==> src/rtl/chrono_ctrl.sv <==
// Run-control sequencer for the stopwatch digit chain: button edges, preset load, tick prescaler, done/blink.
// Optional feature macro: CHRONO_DONE_TIMEOUT_EN (automatic DONE -> IDLE after DONE_TICKS prescaler wraps).
module chrono_ctrl #(
    parameter int TICK_DIV   = 50000000,
    parameter int DONE_TICKS = 10
) (
    input  logic       CLK,
    input  logic       RST,
    input  logic       BTN_START,
    input  logic       BTN_CLEAR,
    input  logic [5:0] SEL,
    input  logic       ZERO,
    output logic       LOAD,
    output logic [2:0] PRESET,
    output logic       CLR,
    output logic       TICK,
    output logic       RUNNING,
    output logic       DONE,
    output logic       BLINK,
    output logic       SEL_ERR
);

    localparam int PW = (TICK_DIV > 1) ? $clog2(TICK_DIV) : 1;
    localparam logic [PW-1:0] PS_MAX = PW'(TICK_DIV - 1);

    typedef enum logic [1:0] {
        S_IDLE,
        S_RUN,
        S_PAUSE,
        S_DONE
    } state_t;

    state_t        state_q, state_d;
    logic [PW-1:0] ps_q, ps_d;
    logic [2:0]    preset_q, preset_d;
    logic          blink_q, blink_d;
    logic          start_q, clear_q;

    logic          clr_edge, start_edge;
    logic          sel_onehot;
    logic [2:0]    sel_enc;
    logic          ps_wrap;
    logic [PW-1:0] ps_inc;
    logic          timeout;
    logic          load, clr, tick, sel_err;

    // A simultaneous clear edge swallows the start edge.
    assign clr_edge   = BTN_CLEAR & ~clear_q;
    assign start_edge = BTN_START & ~start_q & ~clr_edge;

    assign sel_onehot = (SEL != 6'd0) && ((SEL & (SEL - 6'd1)) == 6'd0);

    always_comb begin
        sel_enc = 3'd0;
        for (int i = 0; i < 6; i++) begin
            if (SEL[i]) sel_enc = 3'(i);
        end
    end

    assign ps_wrap = (ps_q == PS_MAX);
    assign ps_inc  = ps_wrap ? '0 : ps_q + PW'(1);

`ifdef CHRONO_DONE_TIMEOUT_EN
    localparam int WW = (DONE_TICKS > 1) ? $clog2(DONE_TICKS + 1) : 1;

    logic [WW-1:0] wraps_q, wraps_d;

    // Wrap counter only advances inside DONE; it is already zero on entry.
    assign wraps_d = (state_q != S_DONE) ? '0 : (ps_wrap ? wraps_q + WW'(1) : wraps_q);
    assign timeout = (state_q == S_DONE) && ps_wrap && (wraps_q == WW'(DONE_TICKS - 1));

    always_ff @(posedge CLK) begin
        if (RST) begin
            wraps_q <= '0;
        end else begin
            wraps_q <= wraps_d;
        end
    end
`else
    assign timeout = 1'b0 & (DONE_TICKS != 0);
`endif

    always_comb begin
        state_d  = state_q;
        ps_d     = ps_q;
        preset_d = preset_q;
        blink_d  = blink_q;
        load     = 1'b0;
        clr      = 1'b0;
        tick     = 1'b0;
        sel_err  = 1'b0;
        case (state_q)
            S_IDLE: begin
                if (clr_edge) begin
                    clr = 1'b1;
                end else if (start_edge) begin
                    if (sel_onehot) begin
                        load     = 1'b1;
                        preset_d = sel_enc;
                        ps_d     = '0;
                        state_d  = S_RUN;
                    end else begin
                        sel_err = 1'b1;
                    end
                end
            end
            S_RUN: begin
                // The pausing cycle still counts as a RUN cycle, so pause/resume stays exact.
                ps_d = ps_inc;
                tick = ps_wrap & ~ZERO;
                if (clr_edge) begin
                    clr     = 1'b1;
                    state_d = S_IDLE;
                end else if (ZERO) begin
                    blink_d = 1'b0;
                    state_d = S_DONE;
                end else if (start_edge) begin
                    state_d = S_PAUSE;
                end
            end
            S_PAUSE: begin
                if (clr_edge) begin
                    clr     = 1'b1;
                    state_d = S_IDLE;
                end else if (start_edge) begin
                    state_d = S_RUN;
                end
            end
            S_DONE: begin
                ps_d = ps_inc;
                if (ps_wrap) blink_d = ~blink_q;
                if (clr_edge || start_edge || timeout) begin
                    clr     = 1'b1;
                    state_d = S_IDLE;
                end
            end
            default: state_d = S_IDLE;
        endcase
    end

    always_ff @(posedge CLK) begin
        if (RST) begin
            state_q  <= S_IDLE;
            ps_q     <= '0;
            preset_q <= 3'd0;
            blink_q  <= 1'b0;
            start_q  <= 1'b1;
            clear_q  <= 1'b1;
        end else begin
            state_q  <= state_d;
            ps_q     <= ps_d;
            preset_q <= preset_d;
            blink_q  <= blink_d;
            start_q  <= BTN_START;
            clear_q  <= BTN_CLEAR;
        end
    end

    // Strobes are masked while RST is high so reset itself never loads or clears the chain.
    assign LOAD    = load & ~RST;
    assign CLR     = clr & ~RST;
    assign TICK    = tick & ~RST;
    assign SEL_ERR = sel_err & ~RST;
    assign PRESET  = LOAD ? sel_enc : preset_q;
    assign RUNNING = (state_q == S_RUN);
    assign DONE    = (state_q == S_DONE);
    assign BLINK   = (state_q == S_DONE) & blink_q;

endmodule

==> config.mk <==
export PLATFORM = asap7
export DESIGN_NAME = chrono_ctrl
export DESIGN_NICKNAME = d
export VERILOG_FILES = /design/src/rtl/chrono_ctrl.sv
export SDC_FILE = /design/constraint.sdc
export NUM_CORES = 1
export LEC_CHECK = 0
export BUFFER_PORTS_ARGS = -buffer_cell BUFx3_ASAP7_75t_R
export CAP_MARGIN = 25
export CORE_ASPECT_RATIO = 0.5
export CORE_MARGIN = 1
export CORE_UTILIZATION = 35
export CORNER = TC
export DETAILED_ROUTE_END_ITERATION = 8
export GPL_ROUTABILITY_DRIVEN = 0
export SYNTH_ARGS = -nofsm -noshare
export SYNTH_HDL_FRONTEND = slang
export SYNTH_SLANG_ARGS = --single-unit
==> constraint.sdc <==
# times in ps, capacitances in fF
create_clock -name CLK -period 460 [get_ports CLK]
set_input_delay 46 -clock CLK [delete_from_list [all_inputs] [get_ports CLK]]
set_output_delay 46 -clock CLK [all_outputs]
set_load 0.5 [all_outputs]
* After elaboration in Yosys (flattened, before gate mapping) *
Index checks and enable logic that the tools add are counted.

storage, ports and cells
  register bits after elaboration = 34
  input bits = 11
  output and inout port bits = 10
  word-level logic and storage cells = 87

cells by class
  add/sub/neg operators = 2
  equal/unequal tests = 13
  muxes and demuxes = 37
  bitwise operators = 16
  reductions and logical operators = 13

operators with widths
  cell                                              number
  2-to-1 mux 26 bit                                 4
  case mux 26 bit (2 select lines)                  1
  adder 26 x 1 -> 26 bit, second input constant     1
  equality test 26 bit, second input constant       1
  2-to-1 mux 2 bit                                  9
  2-to-1 mux 1 bit                                  15
  2-to-1 mux 3 bit                                  5
  AND reduction 4 bit                               3
  != test 2 bit, second input constant              5
  AND 1 bit                                         9
  case mux 2 bit (4 select lines)                   1
  AND 6 bit                                         1
  zero test 6 bit                                   1
  NOT 1 bit                                         6
  AND reduction 6 bit                               1
  nonzero test 6 bit                                1
  subtractor 6 x 1 -> 6 bit, second input constant  1
  equality test 2 bit, second input constant        2
  != test 2 x 1 -> 1 bit, second input constant     2
  != test 4 x 2 -> 1 bit, second input constant     1
  case mux 1 bit (2 select lines)                   2
  nonzero test 2 bit                                2
  != test 3 bit, second input constant              1
  OR reduction 3 bit                                1
  5 further kinds                                   5

* Depth between registers and ports, before layout *
Gate-level depths: netlist (run 1).

  depth after elaboration = 10
  gate-level depth with buffers = 8
  depth with buffers taken out = 6

* Least setup slack after synthesis (run 1) *
No wires, ideal clock.

  path kind = flip-flop to flip-flop
  start = reg ps_q[0]
  end = reg ps_q[24]
  library setup time = 21.1 ps
  arrival time = 326.6 ps
  required time = 438.9 ps
  slack = 112.3 ps
  stages on the path, launching flop included = 9
  path buffers = 2
  period minus slack after synthesis = 347.7 ps
  cells stage by stage = DFFHQNx1 -> OR5x1 -> BUFx3 -> OR4x1 -> BUFx6f -> OR2x2 -> OR3x1 -> OR5x1 -> OAI21x1

between the ends
  longest elaborated chain between the ends = 3
  elaborated cells on any way between the ends = 4

ends and longest elaborated chain
  what                                                            RTL line  source
  start, declared                                                 34        logic [PW-1:0] ps_q, ps_d;
  start signal, assigned                                          151       ps_q <= ps_d;
  adder 26 x 1 -> 26 bit or equality test 26 bit (tied branches)  61, 60
  2-to-1 mux 26 bit (*)                                           61        assign ps_inc = ps_wrap ? '0 : ps_q + PW'(1);
  case mux 26 bit (2 select lines) (*)                            92        case (state_q)

Mark *: on every way between the ends. The rest lies on a longest branch, timed or not.
A chain may end at the register's enable or synchronous reset.

* Final worst setup path (run 1) *
  start = reg state_q[0]
  end = out PRESET[1]

between the ends
  longest elaborated chain between the ends = 4

ends and longest elaborated chain
  what                    RTL line  source
  start, declared         33        state_t state_q, state_d;
  start signal, assigned  150       state_q <= state_d;
  zero test 2 bit         92
  2-to-1 mux 1 bit        92
  AND 1 bit               160       assign LOAD = load & ~RST;
  2-to-1 mux 3 bit        164       assign PRESET = LOAD ? sel_enc : preset_q;
  end, declared           14        output logic [2:0] PRESET,

Every way passes these cells.

==> impl_table.tex, run 1 <==
\begin{tabular}{lr}
\hline
Metric & Value \\
\hline
\multicolumn{2}{l}{\textbf{Cells and area}} \\
Fraction of layout instances using a drive strength above 1 & 32.0\% \\
Layout overhead on the synthesized area & 10.2\% \\
Final non-filler cell area & 33.5 µm² \\
Most common cell after layout, fill and taps aside & DFFHQNx1\_ASAP7\_75t\_R \\
Antenna diode count & 0 \\
Most frequent cells in the layout & DFFHQNx1\_ASAP7\_75t\_R, OR3x1\_ASAP7\_75t\_R, OAI21x1\_ASAP7\_75t\_R \\
Layout Cells excl Fill & 307 \\
Number of nets in the finished design & 269 \\
Layout Utilization & 39.4\% \\
Filler Cell Count & 418 \\
\multicolumn{2}{l}{\textbf{Route}} \\
Wire length on M2 & 232 µm \\
Vias & 2295 \\
DRC violation total after the first TritonRoute iteration & 48 \\
Number of nets with antenna violations after detailed routing & 0 \\
Per-cell routed wire length & 1.81 µm \\
First-pass detailed-route iteration total & 3 \\
\# DRC & 0 \\
Via density per instance & 7.48 \\
Top Layer Used & M5 \\
Detailed-route wire length & 555 µm \\
Sum of M4 wire segment lengths after detailed routing & 51 µm \\
Routed M3 length & 258 µm \\
\multicolumn{2}{l}{\textbf{STA}} \\
Worst Hold Margin & 11.6 ps \\
Rel. slew slack & 48.4\% \\
Setup violators final & 0 \\
Clk\_skew & 3.15 ps \\
Final total negative setup slack & 0 ps \\
Final Cycle Share & 85.9\% \\
Top achievable clock speed & 2530 MHz \\
Clock period minus worst slack & 395 ps \\
Final slew viol count & 0 \\
Final Hold Violating Endpoints & 0 \\
Minimum setup slack in the final design & 65.0 ps \\
Pin slew with the least headroom to its limit & 165 ps \\
RSZ-0062 raised after global routing & false \\
\multicolumn{2}{l}{\textbf{Critical path}} \\
Crit path arrival time & 349 ps \\
CP Cell Sequence & NAND2x1 -> OR4x1 -> AO21x1 -> AND2x2 -> OR5x1 -> OAI21x1 -> BUFx3 \\
Total stage count of the critical path & 7 \\
Setup Crit Path Kind & reg -> out \\
Biggest cell delay along the critical path & 87 ps \\
Largest delay contributor family on the critical path & simple AND/OR/NAND/NOR gates \\
Biggest fanout along the worst timing path & 9 \\
Worst path bufs/invs & 1 \\
Worst endpoint required time & 414 ps \\
Cell at the slowest stage of the critical path & DFFHQNx1\_ASAP7\_75t\_R \\
Critical path startpoint category & flip-flop \\
Critical Path Sink Type & primary output \\
Cells on worst reg2reg path & 6 \\
\multicolumn{2}{l}{\textbf{Floorplan}} \\
Die boundary width & 15.2 µm \\
Die Y-Extent & 8.59 µm \\
Die area & 130 µm² \\
Site Rows & 24 \\
Number of I/O pins & 21 \\
Effective utilization at floorplan & 35.8\% \\
Area inside the core boundary & 85.0 µm² \\
\multicolumn{2}{l}{\textbf{Power}} \\
Static Leakage & 31.3 nW \\
Total power density per cell area & 4940 nW/µm² \\
Total design power & 0.166 mW \\
Worst IR Drop VDD & 1130 µV \\
\multicolumn{2}{l}{\textbf{Placement}} \\
Placed wire-length estimate after detailed placement & 410 µm \\
Placed insts & 299 \\
DP Worst Slack & 81.7 ps \\
Total of buffers placed on input and output ports & 20 \\
Placed Instance Area & 32.6 µm² \\
\multicolumn{2}{l}{\textbf{Synth}} \\
Cells after synthesis & 243 \\
Mean instance size in the synthesized netlist & 0.125 µm² \\
Netlist Area Pre-Place & 30.4 µm² \\
Distinct cell type count of the synthesized netlist & 28 \\
Sequential area share after synthesis & 32.6\% \\
Synthesized net count & 254 \\
Post-synthesis register bit count & 34 \\
Count of warnings emitted by yosys & 1 \\
\multicolumn{2}{l}{\textbf{GRT}} \\
Largest net degree at the start of global routing & 37 \\
Total grt overflow & 0 \\
Vias in the first global route & 2128 \\
Wire length of the first global-routing pass & 937 µm \\
GRT Util Overall & 5.44\% \\
\multicolumn{2}{l}{\textbf{Hold path}} \\
Instance count along the most critical hold path & 2 \\
Worst min-delay path category & in -> reg \\
\multicolumn{2}{l}{\textbf{Clock network}} \\
Total of cells resized after clock tree synthesis & 0 \\
CTS Buffer Depth & 2 \\
Clock latency at the later pin of the worst-skew pair & 55 ps \\
CTS buffer count & 5 \\
Number of H-tree levels & 2 \\
Post-CTS clock slew at the launch and capture registers of the worst setup and hold paths & 22 ps \\
CTS sink cnt & 34 \\
Setup repair bufs after CTS & 0 \\
Clock tree from TritonCTS & done \\
Hold-fix buffer count after cts & 0 \\
Root buffer selected by CTS & BUFx4\_ASAP7\_75t\_R \\
\multicolumn{2}{l}{\textbf{Status}} \\
Status & completed \\
\multicolumn{2}{l}{\textbf{Flow run}} \\
\# Max-Cap Violations & 0 \\
\hline
\end{tabular}
==> logic make-up after synthesis <==
group / synth area share, %
simple gates: 31.3
xor+xnor: 1.05
compound gates: 29.0
flops: 32.6
buf+inv: 6.04
==> path summary, 6_finish.rpt <==
| kind | endpoint | startpoint | slack (ps) |
|---|---|---|---|
| worst max-delay path | PRESET[1] | state_q[0] | 65 |
| worst min-delay path | ps_q[12] | RST | 12 |
| worst max register to register | ps_q[24] | ps_q[0] | 82 |
| worst min register to register | ps_q[10] | ps_q[10] | 66 |
==> power breakdown <==
part           total [mW]  switching (mW)  internal [mW]
logic              0.0133         0.00747        0.00586
clock network      0.0644          0.0296         0.0348
registers          0.0879        0.000452         0.0875
==> synth_stat cells (all sizes together) <==
cell | n | area share (%)
AND2 | 10 | 2.9
AND3 | 12 | 3.4
AND4 | 4 | 1.3
AND5 | 1 | 0.38
AO21 | 15 | 4.3
AO211 | 1 | 0.77
AO31 | 1 | 0.77
AOI21 | 4 | 1.5
AOI211 | 3 | 1.7
AOI221 | 1 | 0.67
BUF | 12 | 3.2
DFFHQN | 34 | 33
INV | 20 | 2.9
NAND2 | 5 | 1.4
NAND3 | 2 | 1.1
NOR2 | 11 | 3.2
NOR3 | 3 | 2.0
OA21 | 7 | 2.3
OA211 | 21 | 8.0
OAI21 | 23 | 8.8
OR2 | 12 | 3.4
OR3 | 23 | 6.6
OR4 | 12 | 4.0
OR5 | 4 | 1.5
XNOR2 | 2 | 1.1
==> per-layer routing <==
metal,GRT usage [%],up-vias
M2,12.3,1245
M6,0,0
M3,10.4,119
M4,2.23,15
M5,1.47,0
M1,-,916
M7,0,-
==> cell type report <==
class                   count  area [µm²]  area share [%]
repair buffers             20        1.75            5.22
multi-input cells         177        18.7            55.7
inverters                  20       0.875            2.61
well taps                  48        1.40            4.18
flip-flops and latches     34        9.91            29.6
clock buffers               8       0.904            2.70
==> state kept, by name (all words and copies together) (netlist names) <==
register,count
ps_q,26
preset_q,3
state_q,2
blink_q,1
clear_q,1
start_q,1
(Power assumes the default switching activity.)
==> run 2, diff against run 1 <==
--- a/config.mk
+++ b/config.mk
@@ -7,2 +7,3 @@
 export LEC_CHECK = 0
+export ABC_AREA = 1
 export BUFFER_PORTS_ARGS = -buffer_cell BUFx3_ASAP7_75t_R
@@ -11,3 +12,3 @@
 export CORE_MARGIN = 1
-export CORE_UTILIZATION = 35
+export CORE_UTILIZATION = 45
 export CORNER = TC
--- a/constraint.sdc
+++ b/constraint.sdc
@@ -4,2 +4,2 @@
 set_output_delay 46 -clock CLK [all_outputs]
-set_load 0.5 [all_outputs]
+set_load 5 [all_outputs]
==> impl_table.tex, run 2 <==
\begin{tabular}{lr}
\hline
Metric & Value \\
\hline
\multicolumn{2}{l}{\textbf{Status}} \\
Status & completed \\
\multicolumn{2}{l}{\textbf{Floorplan}} \\
Die area & 128 µm² \\
Site Rows & 23 \\
Effective utilization at floorplan & 47.4\% \\
Number of I/O pins & 21 \\
Die boundary width & 15.0 µm \\
Die Y-Extent & 8.51 µm \\
Area inside the core boundary & 80.5 µm² \\
\multicolumn{2}{l}{\textbf{STA}} \\
Final Cycle Share & 83.2\% \\
Clock period minus worst slack & 383 ps \\
Final slew viol count & 0 \\
Setup violators final & 0 \\
Final total negative setup slack & 0 ps \\
Pin slew with the least headroom to its limit & 103 ps \\
RSZ-0062 raised after global routing & false \\
Rel. slew slack & 68.0\% \\
Top achievable clock speed & 2610 MHz \\
Clk\_skew & 3.65 ps \\
Minimum setup slack in the final design & 77.3 ps \\
Final Hold Violating Endpoints & 0 \\
\multicolumn{2}{l}{\textbf{GRT}} \\
Most congested layer reported by global routing & M2 \\
Largest net degree at the start of global routing & 29 \\
Vias in the first global route & 2361 \\
M4 routing resource usage after global routing & 3.20\% \\
Total grt overflow & 0 \\
GRT Util Overall & 7.06\% \\
M2 Track Usage GR & 16.9\% \\
Wire length of the first global-routing pass & 1.11 mm \\
Grt M3 use & 12.6\% \\
\multicolumn{2}{l}{\textbf{Route}} \\
First-pass detailed-route iteration total & 3 \\
Per-cell routed wire length & 1.78 µm \\
Number of nets with antenna violations after detailed routing & 0 \\
\# DRC & 0 \\
Vias & 2518 \\
Detailed-route wire length & 677 µm \\
Via density per instance & 6.63 \\
DRC violation total after the first TritonRoute iteration & 38 \\
\multicolumn{2}{l}{\textbf{Cells and area}} \\
Most frequent cells in the layout & NOR2x1\_ASAP7\_75t\_R, NAND2x1\_ASAP7\_75t\_R, DFFHQNx1\_ASAP7\_75t\_R \\
Largest register FFs & 26 \\
Layout overhead on the synthesized area & 6.96\% \\
Antenna diode count & 0 \\
Number of nets in the finished design & 344 \\
Layout Utilization & 50.7\% \\
Largest registers in the final layout & ps\_q: 26 flops, preset\_q: 3 flops, state\_q: 2 flops \\
Largest reg by FF count & ps\_q \\
Fraction of layout instances using a drive strength above 1 & 25.7\% \\
\multicolumn{2}{l}{\textbf{Critical path}} \\
Biggest cell delay along the critical path & 93 ps \\
Critical path startpoint category & flip-flop \\
Crit path arrival time & 337 ps \\
Cell at the slowest stage of the critical path & DFFHQNx1\_ASAP7\_75t\_R \\
CP Cell Sequence & AND2x2 -> AND4x1 -> NAND2x1 -> NOR2x2 -> NOR2x1 -> AO21x1 -> BUFx3 \\
Setup Crit Path Kind & reg -> out \\
Critical Path Sink Type & primary output \\
Biggest fanout along the worst timing path & 9 \\
Worst endpoint required time & 414 ps \\
\multicolumn{2}{l}{\textbf{Clock network}} \\
Setup repair bufs after CTS & 0 \\
Number of H-tree levels & 2 \\
Clock tree from TritonCTS & done \\
Total of cells resized after clock tree synthesis & 0 \\
CTS Buffer Depth & 2 \\
Hold-fix buffer count after cts & 0 \\
CTS buffer count & 5 \\
Root buffer selected by CTS & BUFx4\_ASAP7\_75t\_R \\
Post-CTS clock slew at the launch and capture registers of the worst setup and hold paths & 22 ps \\
CTS sink cnt & 34 \\
Clock latency at the later pin of the worst-skew pair & 56 ps \\
\multicolumn{2}{l}{\textbf{Synth}} \\
Distinct cell type count of the synthesized netlist & 30 \\
Synthesized net count & 327 \\
Top-area cell type share of the netlist area & 26.0\% \\
Top flip-flop cell by instance count after synthesis & DFFHQNx1\_ASAP7\_75t\_R \\
Share of synthesized cell area in full adder, half adder and majority cells & 0\% \\
Cell type with the highest aggregate area in the netlist & DFFHQNx1\_ASAP7\_75t\_R \\
Sequential area share after synthesis & 26.0\% \\
Mean instance size in the synthesized netlist & 0.121 µm² \\
Top cells by area, synth & DFFHQNx1\_ASAP7\_75t\_R, NAND2x1\_ASAP7\_75t\_R, NOR2x1\_ASAP7\_75t\_R \\
Share of flip-flops with an asynchronous set or reset & 0\% \\
Largest family of logic cells by synthesized area & simple AND/OR/NAND/NOR gates \\
Count of warnings emitted by yosys & 1 \\
XOR/XNOR Fraction of Synth Area & 5.47\% \\
Netlist Area Pre-Place & 38.1 µm² \\
Fraction of the mapped netlist area in compound gates & 18.6\% \\
Cells after synthesis & 316 \\
Post-synthesis register bit count & 34 \\
Simple-gate area share of the yosys netlist & 42.8\% \\
Commonest cells in the synthesized netlist & NAND2x1\_ASAP7\_75t\_R, NOR2x1\_ASAP7\_75t\_R, DFFHQNx1\_ASAP7\_75t\_R \\
\multicolumn{2}{l}{\textbf{Power}} \\
Total power density per cell area & 4060 nW/µm² \\
Static Leakage & 35.7 nW \\
Worst IR Drop VDD & 1700 µV \\
Total design power & 0.165 mW \\
\multicolumn{2}{l}{\textbf{Hold path}} \\
Worst min-delay path category & in -> reg \\
\multicolumn{2}{l}{\textbf{Flow run}} \\
\# Max-Cap Violations & 0 \\
\multicolumn{2}{l}{\textbf{Placement}} \\
Total of buffers placed on input and output ports & 20 \\
DP Worst Slack & 134 ps \\
Placed wire-length estimate after detailed placement & 526 µm \\
\hline
\end{tabular}
[run 2: cell types whose count changed in the layout (fill, tap and decap cells not counted), moves of 4 or more]
| cell | before | now |
|---|---|---|
| AND2x2_ASAP7_75t_R | 10 | 23 |
| AOI21x1_ASAP7_75t_R | 4 | 28 |
| INVx1_ASAP7_75t_R | 20 | 29 |
| NAND2x1_ASAP7_75t_R | 5 | 46 |
| NAND3x1_ASAP7_75t_R | 2 | 16 |
| NOR2x1_ASAP7_75t_R | 11 | 46 |
| NOR2x2_ASAP7_75t_R | 0 | 4 |
| OA211x2_ASAP7_75t_R | 21 | 0 |
| OAI21x1_ASAP7_75t_R | 23 | 14 |
| OR2x2_ASAP7_75t_R | 12 | 7 |
| OR3x1_ASAP7_75t_R | 23 | 0 |
| OR4x1_ASAP7_75t_R | 12 | 1 |
| OR5x1_ASAP7_75t_R | 4 | 0 |
| XOR2x2_ASAP7_75t_R | 0 | 12 |
[run 2: routing by layer]
metal  up-vias  wire length (µm)  share of wire (%)
M7           -                 0                  0
M6           0                 0                  0
M5           0                 9                1.3
M4          12                57                8.4
M3          93               292                 43
M2        1364               317                 47
M1        1049                 -                  -
[run 2: through the flow]
step | hold slack, ps | std cells | cell area [µm²]
6_report | 10.9 | 380 | 40.8
5_1_grt | 7.60 | 380 | 40.8
4_1_cts | 9.92 | 380 | 40.8
3_5_place_dp | 55.4 | 372 | 39.9
3_3_place_gp | 54.9 | 372 | 39.9
2_1_floorplan | 53.4 | 316 | 38.1
[run 2: cell type report]
class	count	area [µm²]
fillers	449	39.7
multi-input cells	241	25.5
flip-flops and latches	34	9.91
repair buffers	21	1.84
well taps	46	1.34
inverters	30	1.33
clock buffers	8	0.860
[run 2: path summary, 6_finish.rpt]
check / from / slack [ps] / end / cells after the start
worst max-delay path: state_q[0] / 77 / PRESET[2] / 7
worst min-delay path: BTN_CLEAR / 11 / clear_q / 2
worst max register to register: state_q[0] / 133 / ps_q[18] / 7
worst min register to register: preset_q[0] / 55 / preset_q[0] / 1
[run 2: critical path, delay by kind of cell, from the launching register on]
family	cells	cell delay (ps)
AO/OA/AOI/OAI	1	23
buffers and inverters	1	24
flip-flops	1	93
AND/OR/NAND/NOR	5	139
[run 2: kinds of logic (layout without fill, tap and decap cells)]
kind of cell	after synthesis	after routing
AOI/OAI and AO/OA	64	64
xor gates and xnor gates	13	13
buffers and inverters	41	59
DFF	34	34
and+or+nand+nor	164	164
[run 2: report_power, final]
group	switching, mW	leakage, nW	internal, mW
Sequential	0.000470	7.44	0.0874
Clock	0.0317	1.01	0.0315
Combinational	0.00899	27.3	0.00538
Total	0.0412	35.7	0.124
==> run 3, diff against run 2 <==
PLACE_DENSITY = 0.67   (was not set)
clock period = 350 ps   (was 460 ps; I/O delays follow)
==> impl_table.tex, run 3 (synthesized netlist as in run 2, its figures left out) <==
\begin{tabular}{lr}
\hline
Metric & Value \\
\hline
\multicolumn{2}{l}{\textbf{STA}} \\
Clk\_skew & 3.23 ps \\
Final slew viol count & 0 \\
Pin slew with the least headroom to its limit & 102 ps \\
Final total negative setup slack & 0 ps \\
Worst Hold Margin & 3.61 ps \\
Final Hold Violating Endpoints & 0 \\
Final Cycle Share & 95.0\% \\
Top achievable clock speed & 3010 MHz \\
Rel. slew slack & 68.0\% \\
Setup violators final & 0 \\
RSZ-0062 raised after global routing & false \\
Minimum setup slack in the final design & 17.7 ps \\
Clock period minus worst slack & 332 ps \\
\multicolumn{2}{l}{\textbf{Critical path}} \\
Critical path startpoint category & flip-flop \\
Startpoint of the worst register-to-register path & ps\_q[0] \\
Critical Path Sink Type & primary output \\
Reg-to-reg slack, setup & 45 ps \\
Biggest fanout along the worst timing path & 7 \\
Setup Crit Path Kind & reg -> out \\
Crit path arrival time & 297 ps \\
Critical R2R Capture & ps\_q[23] \\
Worst endpoint required time & 315 ps \\
Cells on worst reg2reg path & 8 \\
\multicolumn{2}{l}{\textbf{Cells and area}} \\
Largest register FFs & 26 \\
Largest registers in the final layout & ps\_q: 26 flops, preset\_q: 3 flops, state\_q: 2 flops \\
Antenna diode count & 0 \\
Most frequent cells in the layout & NOR2x1\_ASAP7\_75t\_R, NAND2x1\_ASAP7\_75t\_R, DFFHQNx1\_ASAP7\_75t\_R \\
Layout Utilization & 51.0\% \\
Final non-filler cell area & 41.1 µm² \\
Number of nets in the finished design & 350 \\
Largest reg by FF count & ps\_q \\
Layout overhead on the synthesized area & 7.77\% \\
Fraction of layout instances using a drive strength above 1 & 26.8\% \\
Filler Cell Count & 442 \\
\multicolumn{2}{l}{\textbf{Clock network}} \\
Total of cells resized after clock tree synthesis & 0 \\
Post-CTS clock slew at the launch and capture registers of the worst setup and hold paths & 21 ps \\
CTS buffer count & 5 \\
Setup repair bufs after CTS & 0 \\
Clock latency at the later pin of the worst-skew pair & 56 ps \\
Clock tree from TritonCTS & done \\
Number of H-tree levels & 2 \\
CTS sink cnt & 34 \\
CTS Buffer Depth & 2 \\
Root buffer selected by CTS & BUFx4\_ASAP7\_75t\_R \\
\multicolumn{2}{l}{\textbf{Route}} \\
Routed M3 length & 316 µm \\
DRC violation total after the first TritonRoute iteration & 34 \\
Vias & 2565 \\
Wire length on M2 & 293 µm \\
Sum of M4 wire segment lengths after detailed routing & 49 µm \\
\# DRC & 0 \\
Per-cell routed wire length & 1.74 µm \\
Number of nets with antenna violations after detailed routing & 0 \\
First-pass detailed-route iteration total & 2 \\
Via density per instance & 6.66 \\
Top Layer Used & M5 \\
Detailed-route wire length & 670 µm \\
\multicolumn{2}{l}{\textbf{GRT}} \\
Total grt overflow & 0 \\
Largest net degree at the start of global routing & 19 \\
Vias in the first global route & 2549 \\
Wire length of the first global-routing pass & 1.16 mm \\
GRT Util Overall & 7.12\% \\
\multicolumn{2}{l}{\textbf{Placement}} \\
Total of buffers placed on input and output ports & 20 \\
Placed Instance Area & 40.3 µm² \\
Placed wire-length estimate after detailed placement & 544 µm \\
DP Worst Slack & 43.7 ps \\
\multicolumn{2}{l}{\textbf{Floorplan}} \\
Number of I/O pins & 21 \\
Area inside the core boundary & 80.5 µm² \\
Site Rows & 23 \\
Effective utilization at floorplan & 47.4\% \\
Die area & 128 µm² \\
Die boundary width & 15.0 µm \\
Die Y-Extent & 8.51 µm \\
\multicolumn{2}{l}{\textbf{Power}} \\
Reg power frac & 56.4\% \\
Switching power as a share of total power & 24.7\% \\
Internal & 0.154 mW \\
Fraction of power consumed by the clock network & 33.9\% \\
Comb power frac & 9.7\% \\
Total power density per cell area & 4980 nW/µm² \\
Static Leakage & 36.4 nW \\
Worst IR Drop VDD & 2010 µV \\
Psw & 0.0505 mW \\
\multicolumn{2}{l}{\textbf{Flow run}} \\
\# Max-Cap Violations & 0 \\
\multicolumn{2}{l}{\textbf{Hold path}} \\
Worst min-delay path category & in -> reg \\
Worst hold start & BTN\_START \\
Hold Path End & start\_q \\
Instance count along the most critical hold path & 2 \\
\multicolumn{2}{l}{\textbf{Status}} \\
Status & completed \\
\hline
\end{tabular}
run 3: cell count changes in the layout (fill, tap and decap cells not counted):
cell,before,now
BUFx3_ASAP7_75t_R,21,26
BUFx2_ASAP7_75t_R,0,3
BUFx4f_ASAP7_75t_R,3,0
run 3: worst max path at each step:
stage / slack (ps) / startpoint / depth (start not counted) / endpoint
after floorplan: 71 / state_q[0] / 7 / PRESET[2]
after global placement: 44 / ps_q[0] / 8 / ps_q[12]
after detailed placement: 44 / ps_q[0] / 8 / ps_q[12]
after CTS: 14 / clear_q / 7 / PRESET[2]
after global routing: 1 / clear_q / 7 / PRESET[0]
final: 18 / clear_q / 7 / PRESET[2]
run 3: final cells by class:
class	count	area [µm²]	share of cell area (%)
clock buffers	7	0.656	1.60
inverters	30	1.33	3.23
multi-input cells	241	25.5	62.1
flip-flops and latches	34	9.91	24.1
well taps	46	1.34	3.27
repair buffers	27	2.35	5.72
run 3: metrics by stage:
stage | total power [mW] | std cells
global placement | 0.140 | 377
global route | 0.210 | 385
floorplan | 0.135 | 316
CTS | 0.206 | 385
detailed placement | 0.140 | 377
finish | 0.205 | 385
run 3: power groups by stage:
stage | registers, mW | clock network, mW | logic (mW)
floorplan | 0.120 | 0 | 0.0149
global placement | 0.120 | 0 | 0.0196
detailed placement | 0.120 | 0 | 0.0198
CTS | 0.115 | 0.0704 | 0.0200
global route | 0.115 | 0.0741 | 0.0210
finish | 0.115 | 0.0693 | 0.0198
run 3: timing repair:
item,CTS,global route
endpoints found under the hold margin,1,0
hold buffers,1,0
setup endpoints to repair,0,1
run 3: metal layers:
metal  global-route usage (%)  up-vias
M7                          0        -
M1                          -     1060
M2                       16.1     1391
M6                          0        0
M3                       14.3      104
M5                       1.81        0
M4                       2.31       10
run 3: critical path: stages, from the launching register on:
cell and delay, ps:
DFFHQNx1_ASAP7_75t_R 53, NAND2x1_ASAP7_75t_R 26, AND4x1_ASAP7_75t_R 47, NAND2x1_ASAP7_75t_R 25
NOR2x2_ASAP7_75t_R 27, NOR2x1_ASAP7_75t_R 15, AO21x1_ASAP7_75t_R 23, BUFx3_ASAP7_75t_R 24
